==> src/rtl/axi_wr_arbiter.sv <==
`default_nettype none
// ============================================================================
// axi_wr_arbiter : round-robin owner of one shared AXI write path (AW/W/B)
// Revision: 1.0
// ============================================================================
module axi_wr_arbiter #(
  parameter int NREQ = 4,
  parameter int AW   = 32,
  parameter int GW   = 2
) (
  input  logic                axi_aclk,
  input  logic                rst,

  input  logic [NREQ-1:0]     req_awvalid,
  input  logic [NREQ*AW-1:0]  req_awaddr,
  input  logic [NREQ*8-1:0]   req_awlen,
  input  logic [NREQ*3-1:0]   req_awsize,
  input  logic [NREQ*2-1:0]   req_awburst,
  output logic [NREQ-1:0]     req_awready,
  input  logic [NREQ-1:0]     req_wvalid,
  input  logic [NREQ*64-1:0]  req_wdata,
  input  logic [NREQ*8-1:0]   req_wstrb,
  output logic [NREQ-1:0]     req_wready,
  output logic [NREQ-1:0]     req_bvalid,
  output logic [1:0]          req_bresp,
  input  logic [NREQ-1:0]     req_bready,

  output logic [AW-1:0]       axi_awaddr,
  output logic [7:0]          axi_awlen,
  output logic [2:0]          axi_awsize,
  output logic [1:0]          axi_awburst,
  output logic                axi_awvalid,
  input  logic                axi_awready,
  output logic [63:0]         axi_wdata,
  output logic [7:0]          axi_wstrb,
  output logic                axi_wlast,
  output logic                axi_wvalid,
  input  logic                axi_wready,
  input  logic [1:0]          axi_bresp,
  input  logic                axi_bvalid,
  output logic                axi_bready,

  output logic [GW-1:0]       grant_id,
  output logic                busy
);

  typedef enum logic [1:0] {
    ST_IDLE = 2'd0,
    ST_ADDR = 2'd1,
    ST_DATA = 2'd2,
    ST_RESP = 2'd3
  } state_t;

  state_t        state;
  state_t        state_nxt;
  logic [GW-1:0] grant_q;
  logic [GW-1:0] grant_nxt;
  logic [GW-1:0] rr_ptr;
  logic [GW-1:0] search_idx;
  logic [7:0]    beat_cnt;
  logic          found;
  logic          any_req;
  logic          aw_hs;
  logic          w_hs;
  logic          b_hs;
  logic          last_beat;

  logic [AW-1:0] awaddr_a  [NREQ];
  logic [7:0]    awlen_a   [NREQ];
  logic [2:0]    awsize_a  [NREQ];
  logic [1:0]    awburst_a [NREQ];
  logic [63:0]   wdata_a   [NREQ];
  logic [7:0]    wstrb_a   [NREQ];

  for (genvar i = 0; i < NREQ; i++) begin : g_unpack
    assign awaddr_a[i]  = req_awaddr[i*AW +: AW];
    assign awlen_a[i]   = req_awlen[i*8 +: 8];
    assign awsize_a[i]  = req_awsize[i*3 +: 3];
    assign awburst_a[i] = req_awburst[i*2 +: 2];
    assign wdata_a[i]   = req_wdata[i*64 +: 64];
    assign wstrb_a[i]   = req_wstrb[i*8 +: 8];
  end

  assign any_req   = |req_awvalid;
  assign last_beat = (beat_cnt == 8'd0);
  assign aw_hs     = axi_awvalid & axi_awready;
  assign w_hs      = axi_wvalid & axi_wready;
  assign b_hs      = axi_bvalid & axi_bready;

  // First requesting index after the last owner, wrapping modulo NREQ.
  always_comb begin
    grant_nxt  = grant_q;
    search_idx = '0;
    found      = 1'b0;
    for (int k = 1; k <= NREQ; k++) begin
      search_idx = GW'((int'(rr_ptr) + k) % NREQ);
      if (!found && req_awvalid[search_idx]) begin
        found     = 1'b1;
        grant_nxt = search_idx;
      end
    end
  end

  always_ff @(posedge axi_aclk or posedge rst) begin
    if (rst) begin
      state <= ST_IDLE;
    end else begin
      state <= state_nxt;
    end
  end

  always_comb begin
    state_nxt = state;
    case (state)
      ST_IDLE: if (any_req)              state_nxt = ST_ADDR;
      ST_ADDR: if (aw_hs)                state_nxt = ST_DATA;
      ST_DATA: if (w_hs && last_beat)    state_nxt = ST_RESP;
      ST_RESP: if (b_hs)                 state_nxt = ST_IDLE;
      default:                           state_nxt = ST_IDLE;
    endcase
  end

  // beat_cnt holds beats remaining after the current one; the last beat exits DATA
  // instead of decrementing, so a 256-beat burst never wraps.
  always_ff @(posedge axi_aclk or posedge rst) begin
    if (rst) begin
      grant_q  <= '0;
      rr_ptr   <= GW'(NREQ - 1);
      beat_cnt <= 8'd0;
    end else begin
      if (state == ST_IDLE && any_req) begin
        grant_q <= grant_nxt;
      end
      if (aw_hs) begin
        beat_cnt <= awlen_a[grant_q];
      end else if (w_hs && !last_beat) begin
        beat_cnt <= beat_cnt - 8'd1;
      end
      if (b_hs) begin
        rr_ptr <= grant_q;
      end
    end
  end

  // Every output is gated by state so IDLE (and reset) drive all zeros.
  always_comb begin
    req_awready = '0;
    req_wready  = '0;
    req_bvalid  = '0;
    req_bresp   = 2'b00;
    axi_awaddr  = '0;
    axi_awlen   = 8'd0;
    axi_awsize  = 3'd0;
    axi_awburst = 2'd0;
    axi_awvalid = 1'b0;
    axi_wdata   = 64'd0;
    axi_wstrb   = 8'd0;
    axi_wlast   = 1'b0;
    axi_wvalid  = 1'b0;
    axi_bready  = 1'b0;
    busy        = (state != ST_IDLE);
    grant_id    = '0;
    case (state)
      ST_ADDR: begin
        grant_id             = grant_q;
        axi_awaddr           = awaddr_a[grant_q];
        axi_awlen            = awlen_a[grant_q];
        axi_awsize           = awsize_a[grant_q];
        axi_awburst          = awburst_a[grant_q];
        axi_awvalid          = req_awvalid[grant_q];
        req_awready[grant_q] = axi_awready;
      end
      ST_DATA: begin
        grant_id            = grant_q;
        axi_wdata           = wdata_a[grant_q];
        axi_wstrb           = wstrb_a[grant_q];
        axi_wvalid          = req_wvalid[grant_q];
        axi_wlast           = last_beat;
        req_wready[grant_q] = axi_wready;
      end
      ST_RESP: begin
        grant_id            = grant_q;
        req_bvalid[grant_q] = axi_bvalid;
        req_bresp           = axi_bresp;
        axi_bready          = req_bready[grant_q];
      end
      default: ;
    endcase
  end

endmodule
`default_nettype wire

==> config.mk <==
export PLATFORM = asap7
export DESIGN_NAME = axi_wr_arbiter
export DESIGN_NICKNAME = d
export VERILOG_FILES = /design/src/rtl/axi_wr_arbiter.sv
export SDC_FILE = /design/constraint.sdc
export NUM_CORES = 1
export LEC_CHECK = 0
export ABC_AREA = 1
export BUFFER_PORTS_ARGS = -buffer_cell BUFx2_ASAP7_75t_R
export CAP_MARGIN = 20
export CORE_AREA = 1 1 20.4 20.6
export CORNER = BC
export DETAILED_ROUTE_END_ITERATION = 8
export DIE_AREA = 0 0 21.4 21.6
export GPL_ROUTABILITY_DRIVEN = 0
export GPL_TIMING_DRIVEN = 0
export MAX_ROUTING_LAYER = M5
export PLACE_DENSITY_LB_ADDON = 0.1
export SLEW_MARGIN = 25
export SYNTH_ARGS = -nofsm -noshare
export SYNTH_HDL_FRONTEND = slang
export SYNTH_SLANG_ARGS = --single-unit
==> constraint.sdc <==
# times in ps, capacitances in fF
create_clock -name axi_aclk -period 180 [get_ports axi_aclk]
set_input_delay 9 -clock axi_aclk [delete_from_list [all_inputs] [get_ports axi_aclk]]
set_output_delay 9 -clock axi_aclk [all_outputs]
set_load 1 [all_outputs]
==> results of run 1 <==
## cells in the mapped netlist, types with 2 or more instances
library cell  instances
OA21x2              111
INVx1                14
AO21x1               18
BUFx6f                3
DFFASRHQNx1          14
NAND2x2               3
AND2x2               14
NOR2x1               39
OAI21x1              16
NOR2x2                3
AND3x1               16
BUFx2                65
AOI21x1              12
AOI22x1               7
INVx2                 2
AO22x1              231
NAND2x1              20
BUFx4f                2
## kinds of logic after synthesis
| family | after synthesis | share of synthesized area (%) |
|---|---|---|
| compound gates | 398 | 69.01 |
| simple gates | 101 | 13.75 |
| buf+inv | 88 | 9.070 |
| flops | 14 | 7.642 |
| xor+xnor | 2 | 0.4619 |
| other cells | 1 | 0.06299 |
## sequential cells by signal (all words and copies together), names as in the netlist
signal / cells
rr_ptr: 2
state: 2
beat_cnt: 8
grant_q: 2
## worst max-delay path, cell delays in order (launching register included)
cell	delay [ps]
DFFASRHQNx1	43
BUFx6f	19
INVx4	7
NOR2x2	8
BUFx6f	15
BUFx12f	16
BUFx6f	17
AO22x1	20
OA21x2	17
BUFx2	14
## stage by stage
step | setup slack [ps] | cells
detailed placement | -56.87 | 1385
finish | -50.54 | 1416
CTS | -49.42 | 1410
global placement | -57.30 | 1385
global route | -57.68 | 1416
floorplan | -17.40 | 617
## what timing repair did
action,in CTS,in global routing
pin swaps,9,8
cloned,0,1
endpoints found under the setup margin,147,148
gates resized for setup,168,25
hold buffers,1,0
hold endpoints to repair,12,0
setup buffers,20,5
## placed cells by master, fill, tap and decap left out, drive strengths merged
master / n
BUF: 725
AO22: 231
OA21: 111
NOR2: 42
NAND2: 23
AO21: 19
INV: 18
OAI21: 16
AND3: 16
AND2: 15
DFFASRHQN: 14
TIEHI: 14
AOI21: 12
AOI22: 7
NAND3: 2
AND4: 1
XOR2: 1
XNOR2: 1
OR4: 1
AO221: 1
OR2: 1
AOI211: 1
## layout make-up
cell class	count	area, um^2	share of cell area (%)
flip-flops and latches	14	5.307	4.145
well taps	144	4.199	3.280
multi-input cells	501	58.60	45.77
plain buffers	70	9.331	7.288
inverters	18	0.9623	0.7516
tie cells	14	0.6124	0.4783
clock buffers	4	0.4811	0.3758
repair buffers	651	48.54	37.91
## report_power, final
part | internal, W | total (W) | leakage (nW) | switching (W)
logic | 0.00258 | 0.00480 | 73.8 | 0.00222
registers | 0.000206 | 0.000265 | 1.65 | 0.0000594
clock network | 0.0000647 | 0.000106 | 0.381 | 0.0000411
## worst max path at each step
stage / slack, ps / from / to
after floorplan: -17 / grant_q[0] / beat_cnt[0]
after global placement: -57 / grant_q[0] / axi_awsize[1]
after detailed placement: -57 / grant_q[0] / axi_awaddr[11]
after CTS: -49 / grant_q[0] / axi_awaddr[11]
after global routing: -58 / grant_q[0] / axi_awaddr[2]
final: -51 / grant_q[0] / axi_awsize[1]
## layer usage
metal | global-route usage [%] | wire length (um) | vias up
M6 | - | 0 | 0
M3 | 18.70 | 1719 | 885
M4 | 7.131 | 637 | 419
M7 | - | 0 | -
M5 | 7.453 | 600 | 0
M1 | - | - | 3704
M2 | 22.44 | 1591 | 4835
==> impl_metrics.py, run 1 <==
metrics = {
    "die": {
        "pin_count": 625,
        "die_h_um": 21.60,
        "fp.dieW_um": 21.40,
        "core-area_um2": 375.8,
        "rows": 72,
        "start_util_pct": 18.48,
        "dieArea_um2": 462.2,
    },
    "final_layout": {
        "nFillCells": 2059,
        "diodes": 0,
        "syn_to_final_growth_pct": 84.36,
        "final_core_util_pct": 34.07,
        "fin_area_um2": 128.0,
        "finalNetCount": 1760,
        "final_layout_size_suffix_gt1_share_pct": 70.05,
    },
    "timing": {
        "tns_ps": -6003,
        "skew_ps": 1.747,
        "layout_min_cycle_time_ps": 230.5,
        "rsz0062_at_grt": "yes",
        "finalMaxSlewViolations": 0,
        "timing.hold.ws_ps": 1.089,
        "post-route-period-util_pct": 128.1,
        "max_slew_margin_pct": 69.12,
        "finalWorstSetupSlack_ps": -50.54,
        "setup_viol_count_final": 145,
        "tightestPinTransition_ps": 98.82,
        "max_freq_mhz": 4338,
        "hold_violations": 0,
    },
    "global_routing": {
        "grt_pass1_vias": 9828,
        "grt_pass1_wl_um": 6185,
        "grt_use_total_pct": 14.52,
        "grt_remaining_overflow": 0,
        "grt_start_max_net_pins": 15,
    },
    "routing": {
        "drc": 0,
        "dr_total_vias": 9843,
        "dr.first_iter.drc_count": 102,
        "wirelength_um": 4549,
        "vias_per_cell": 6.951,
        "first_pass_iters": 4,
        "wl_per_cell_um": 3.213,
        "drtAntennaViolNets": 0,
    },
    "worst_setup_path": {
        "path_max_fanout": 10,
        "crit_type": "flop to output pin",
        "end_kind": "output pin",
        "r2r_setup_slack_ps": -38,
        "cp_data_required_time_ps": 171,
        "rr_worst_depth": 11,
        "r2r-start": "grant_q[0]",
        "arrival_ps": 222,
        "cp-start-kind": "flop",
        "r2r_end": "beat_cnt[6]",
    },
    "clocking": {
        "cts_buffers": 3,
        "path_clk_slew_ps": 14,
        "h-tree-depth": 1,
        "cts_tree": "built",
        "cts_root_buf": "BUFx4",
        "clk_latency_ps": 37,
        "clock_path_buffers": 2,
        "cts.sinks": 14,
    },
    "synth": {
        "synth_area_um2": 69.45,
        "avgSynthCellArea_um2": 0.1150,
        "synth.distinct_cells": 32,
        "synth_cells": 604,
        "yosysTopAreaCell": "AO22x1",
        "ys.warnings.count": 1,
        "ys.flop_type": "DFFASRHQNx1",
        "netlist.area_leader.share_pct": 43.65,
        "yosys_register_bits": 14,
        "ys_async_sr_fraction_pct": 100.0,
        "seq_area_frac_synth_pct": 7.642,
        "yosys-top-cells-area": "AO22x1 (44%), OA21x2 (16%), DFFASRHQNx1 (7.6%)",
    },
    "pwr": {
        "irDropWorstVdd_v": 0.008308,
        "power_w": 0.005168,
        "p_leak_nw": 75.87,
        "powerDensity_nw_per_um2": 40360,
    },
    "run_status": {
        "status": "finished, violations left",
        "violations": "setup timing",
    },
    "job": {
        "drv_cap": 0,
    },
    "placement": {
        "place_area_um2": 119.8,
        "dp_hpwl_um": 3979,
        "io_buffers": 624,
    },
    "hold_path": {
        "hold_class": "primary input to async pin",
    },
}
No activity file was read; power rests on OpenSTA's default activity.
==> run 2, diff against run 1 <==
- HOLD_SLACK_MARGIN: not set -> 5.0
==> impl_metrics.py, run 2 (synthesized netlist as in run 1, its figures left out) <==
metrics = {
    "run_status": {
        "status": "finished, violations left",
        "violations": "setup timing",
    },
    "final_layout": {
        "largest_reg_flops": 8,
        "diodes": 0,
        "fin_area_um2": 128.1,
        "regMostFlops": "beat_cnt",
        "layout_commonest_cell": "BUFx2",
        "most-common-layout-cells": "BUFx2 (614), AO22x1 (222), OA21x2 (111)",
        "finalNetCount": 1761,
        "final_layout_size_suffix_gt1_share_pct": 70.07,
        "syn_to_final_growth_pct": 84.46,
    },
    "timing": {
        "skew_ps": 1.917,
        "hold_violations": 0,
        "max_slew_margin_pct": 69.23,
        "tightestPinTransition_ps": 98.46,
        "finalWorstSetupSlack_ps": -50.74,
        "finalMaxSlewViolations": 0,
        "setup_viol_count_final": 145,
        "layout_min_cycle_time_ps": 230.7,
        "max_freq_mhz": 4334,
        "post-route-period-util_pct": 128.2,
        "rsz0062_at_grt": "yes",
    },
    "pwr": {
        "intPower_w": 0.002848,
        "p_clk_share_pct": 2.1,
        "pwr-share-comb_pct": 92.8,
        "power_switching_w": 0.002319,
        "seq_power_share_pct": 5.1,
        "power_w": 0.005167,
        "irDropWorstVdd_v": 0.008316,
        "p_leak_nw": 75.91,
        "p_sw_share_pct": 44.88,
        "powerDensity_nw_per_um2": 40340,
    },
    "die": {
        "dieArea_um2": 462.2,
        "fp.dieW_um": 21.40,
        "start_util_pct": 18.48,
        "die_h_um": 21.60,
        "pin_count": 625,
        "core-area_um2": 375.8,
        "rows": 72,
    },
    "worst_setup_path": {
        "crit_type": "flop to output pin",
        "arrival_ps": 222,
        "cp_data_required_time_ps": 171,
        "r2r_setup_slack_ps": -38,
        "path_max_fanout": 10,
        "end_kind": "output pin",
        "cp-start-kind": "flop",
    },
    "routing": {
        "vias_per_cell": 6.952,
        "drtAntennaViolNets": 0,
        "dr.first_iter.drc_count": 98,
        "dr_total_vias": 9851,
        "first_pass_iters": 4,
        "wl_per_cell_um": 3.210,
        "wirelength_um": 4549,
        "drc": 0,
    },
    "clocking": {
        "clk_latency_ps": 38,
        "cts_buffers": 3,
        "cts.sinks": 14,
        "path_clk_slew_ps": 15,
        "cts_tree": "built",
        "cts_root_buf": "BUFx4",
        "h-tree-depth": 1,
        "clock_path_buffers": 2,
    },
    "placement": {
        "dp_hpwl_um": 3979,
        "place_area_um2": 119.8,
        "io_buffers": 624,
    },
    "global_routing": {
        "grt_remaining_overflow": 0,
        "grt_use_total_pct": 14.52,
        "grt_start_max_net_pins": 15,
        "grt_pass1_wl_um": 6186,
        "grt_pass1_vias": 9831,
    },
    "job": {
        "drv_cap": 0,
    },
    "hold_path": {
        "hold_class": "primary input to flop",
    },
}
==> run 2: changes by cell type in the layout (fill, tap and decap cells not counted) <==
cell and change:
BUFx2 +1
==> run 2: layer usage <==
layer	vias up	track usage, %	routed length (um)
M4	417	7.131	639
M3	878	18.70	1722
M1	3706	-	-
M5	0	7.453	599
M2	4850	22.44	1588
M7	-	-	0
M6	0	-	0
==> run 2: worst max-delay path, stage by stage (launching register included) <==
cell	delay (ps)
DFFASRHQNx1	43
BUFx6f	19
INVx4	7
NOR2x2	8
BUFx6f	15
BUFx12f	16
BUFx6f	17
AO22x1	20
OA21x2	17
BUFx2	14
==> run 2: through the flow <==
stage | util, % | TNS (ps) | setup WS [ps] | hold slack, ps | instances
final | 34.09 | -6039 | -50.74 | 11.25 | 1417
after floorplan | - | -823.3 | -17.40 | 13.94 | 617
after CTS | 33.74 | -5970 | -49.42 | 10.74 | 1411
after global routing | 34.09 | -7105 | -57.68 | 12.24 | 1417
after global placement | 31.87 | -5558 | -57.30 | 34.25 | 1385
after detailed placement | 31.87 | -5522 | -56.87 | 33.14 | 1385
==> run 2: final cells by class <==
| type | count | area (um^2) |
|---|---|---|
| plain buffers | 70 | 9.331 |
| clock buffers | 4 | 0.4811 |
| fillers | 2057 | 247.7 |
| inverters | 18 | 0.9623 |
| multi-input cells | 501 | 58.60 |
| flip-flops and latches | 14 | 5.307 |
| well taps | 144 | 4.199 |
| tie cells | 14 | 0.6124 |
| repair buffers | 652 | 48.61 |
==> run 2: power by group through the flow <==
| stage | combinational [W] | sequential [W] | clock, W |
|---|---|---|---|
| floorplan | 0.00292 | 0.000268 | 0 |
| global placement | 0.00415 | 0.000274 | 0 |
| finish | 0.00480 | 0.000265 | 0.000106 |
| global route | 0.00503 | 0.000269 | 0.000111 |
| CTS | 0.00474 | 0.000261 | 0.000109 |
| detailed placement | 0.00413 | 0.000273 | 0 |
==> run 2: worst paths after layout <==
kind	startpoint	to	cells after the start
worst max register to register	grant_q[0]	beat_cnt[6]	11
min in group asynchronous	rst	grant_q[1]	4
max in group asynchronous	rst	rr_ptr[0]	4
worst min register to register	beat_cnt[6]	beat_cnt[6]	1
worst max-delay path	grant_q[0]	axi_awsize[1]	9
worst min-delay path	req_awvalid[1]	grant_q[1]	4
==> run 2: timing repair <==
action	4_1_cts	5_1_grt
setup buffers	20	5
hold endpoints to repair	12	0
endpoints found under the setup margin	147	148
hold buffers	2	0
pin swaps	9	8
cloned	0	1
resized for setup	168	25
==> run 3, diff against run 2 <==
- PLACE_DENSITY: not set -> 0.53
- PLACE_DENSITY_LB_ADDON: 0.1 -> not set
==> impl_metrics.py, run 3 (synthesized netlist as in run 1, its figures left out) <==
metrics = {
    "run_status": {
        "status": "finished, violations left",
        "violations": "setup timing",
    },
    "worst_setup_path": {
        "arrival_ps": 224,
        "critPathSlowestCell": "DFFASRHQNx1",
        "crit_family": "buffers and inverters",
        "cp_num_buf_inv": 5,
        "slowest_delay_ps": 43,
        "path_cells": "BUFx6f > BUFx6f > NOR2x2 > BUFx6f > BUFx4f > AO22x1 > OA21x2 > BUFx2",
        "r2r_end": "beat_cnt[6]",
        "rr_worst_depth": 11,
        "path_max_fanout": 10,
        "cp-start-kind": "flop",
        "end_kind": "output pin",
        "cp_common_cell": "BUFx6f",
        "cp_data_required_time_ps": 171,
        "crit_type": "flop to output pin",
        "r2r-start": "grant_q[0]",
        "r2r_setup_slack_ps": -42,
    },
    "global_routing": {
        "grt_pass1_vias": 10070,
        "grt_pass1_wl_um": 6035,
        "grt_start_max_net_pins": 15,
        "grt_remaining_overflow": 0,
        "grt_use_total_pct": 13.97,
    },
    "clocking": {
        "clock_path_buffers": 2,
        "h-tree-depth": 1,
        "path_clk_slew_ps": 14,
        "cts_tree": "built",
        "cts_buffers": 3,
        "clk_latency_ps": 37,
        "cts_root_buf": "BUFx4",
        "cts.sinks": 14,
    },
    "routing": {
        "wl_per_cell_um": 3.068,
        "drtAntennaViolNets": 0,
        "first_pass_iters": 4,
        "vias_per_cell": 6.942,
        "wirelength_um": 4488,
        "drc": 0,
        "dr_total_vias": 10160,
        "dr.first_iter.drc_count": 97,
    },
    "final_layout": {
        "diodes": 0,
        "layout_commonest_cell": "BUFx2",
        "largest_reg_flops": 8,
        "syn_to_final_growth_pct": 94.62,
        "regMostFlops": "beat_cnt",
        "final_layout_size_suffix_gt1_share_pct": 74.00,
        "finalNetCount": 1808,
        "most-common-layout-cells": "BUFx2 (577), AO22x1 (180), BUFx3 (113)",
    },
    "timing": {
        "finalMaxSlewViolations": 0,
        "hold_violations": 0,
        "finalWorstSetupSlack_ps": -53.34,
        "layout_min_cycle_time_ps": 233.3,
        "tightestPinTransition_ps": 102.8,
        "rsz0062_at_grt": "yes",
        "max_slew_margin_pct": 67.88,
        "max_freq_mhz": 4286,
        "post-route-period-util_pct": 129.6,
        "skew_ps": 1.852,
        "setup_viol_count_final": 146,
    },
    "pwr": {
        "powerDensity_nw_per_um2": 43270,
        "power_w": 0.005848,
        "irDropWorstVdd_v": 0.01061,
        "p_leak_nw": 83.97,
    },
    "die": {
        "pin_count": 625,
        "start_util_pct": 18.48,
        "dieArea_um2": 462.2,
        "die_h_um": 21.60,
        "fp.dieW_um": 21.40,
        "rows": 72,
        "core-area_um2": 375.8,
    },
    "job": {
        "drv_cap": 0,
    },
    "hold_path": {
        "hold_class": "primary input to async pin",
    },
    "placement": {
        "dp_hpwl_um": 3666,
        "io_buffers": 624,
        "place_ws_ps": -61.13,
    },
}
==> run 3: changes by cell type in the layout (fill, tap and decap cells not counted), moves of 2 or more <==
cell,previous run,this run
AND3x2,0,2
AO21x1,16,18
BUFx4f,10,14
BUFx6f,32,50
BUFx12f,9,15
AO21x2,3,1
AO22x1,222,180
BUFx3,57,113
NOR2x2,12,10
AO22x2,9,51
NOR2x1,30,32
BUFx2,614,577
==> run 3: tightest hold or removal path, stage by stage <==
cell   delay [ps]
BUFx2          10
BUFx2          12
INVx1          36
==> run 3: what timing repair did <==
item,in CTS,in global routing
pin swaps,65,24
gates cloned,12,4
setup buffers,44,16
resized for setup,235,84
endpoints found under the hold margin,13,0
hold buffers,2,0
setup endpoints to repair,146,147
==> run 3: cell type report <==
cell class | instances | area, um^2
Timing Repair Buffer | 699 | 54.70
Inverter | 18 | 0.9477
Fill cell | 1904 | 240.7
Clock buffer | 3 | 0.3062
Multi-Input combinational cell | 501 | 58.98
Tap cell | 144 | 4.199
Buffer | 70 | 10.10
Sequential cell | 14 | 5.307
Tie cell | 14 | 0.6124
==> run 3: through the flow <==
stage / utilization, % / cell area, um^2 / hold slack, ps / cells / TNS (ps)
4_1_cts: 34.90 / 131.2 / 5.286 / 1446 / -5927
5_1_grt: 35.96 / 135.2 / 6.386 / 1463 / -7279
6_report: 35.96 / 135.2 / 1.862 / 1463 / -6388
3_5_place_dp: 31.87 / 119.8 / 33.89 / 1385 / -5906
2_1_floorplan: - / 70.10 / 13.94 / 617 / -823.3
3_3_place_gp: 31.87 / 119.8 / 33.89 / 1385 / -5550
==> run 3: routing by layer <==
layer / vias up / GRT usage, % / routed length [um]
M7: - / - / 0
M6: 0 / - / 0
M5: 0 / 4.568 / 409
M4: 334 / 6.128 / 687
M3: 966 / 19.47 / 1822
M2: 5057 / 22.77 / 1569
M1: 3799 / - / -
==> run 3: how the worst max path moves through the flow <==
stage	from	endpoint	slack [ps]	depth (start not counted)
3_5_place_dp	grant_q[0]	axi_awburst[0]	-61	9
6_report	grant_q[0]	axi_wdata[23]	-53	8
3_3_place_gp	grant_q[0]	axi_awaddr[15]	-58	9
5_1_grt	grant_q[0]	axi_wdata[23]	-60	8
2_1_floorplan	grant_q[0]	beat_cnt[0]	-17	10
4_1_cts	grant_q[0]	axi_awlen[7]	-51	9
==> run 3: power by group <==
part	leakage, nW	internal [W]	switching [W]
registers	1.65	0.000206	0.0000400
logic	82.1	0.00310	0.00243
clock network	0.228	0.0000401	0.0000395
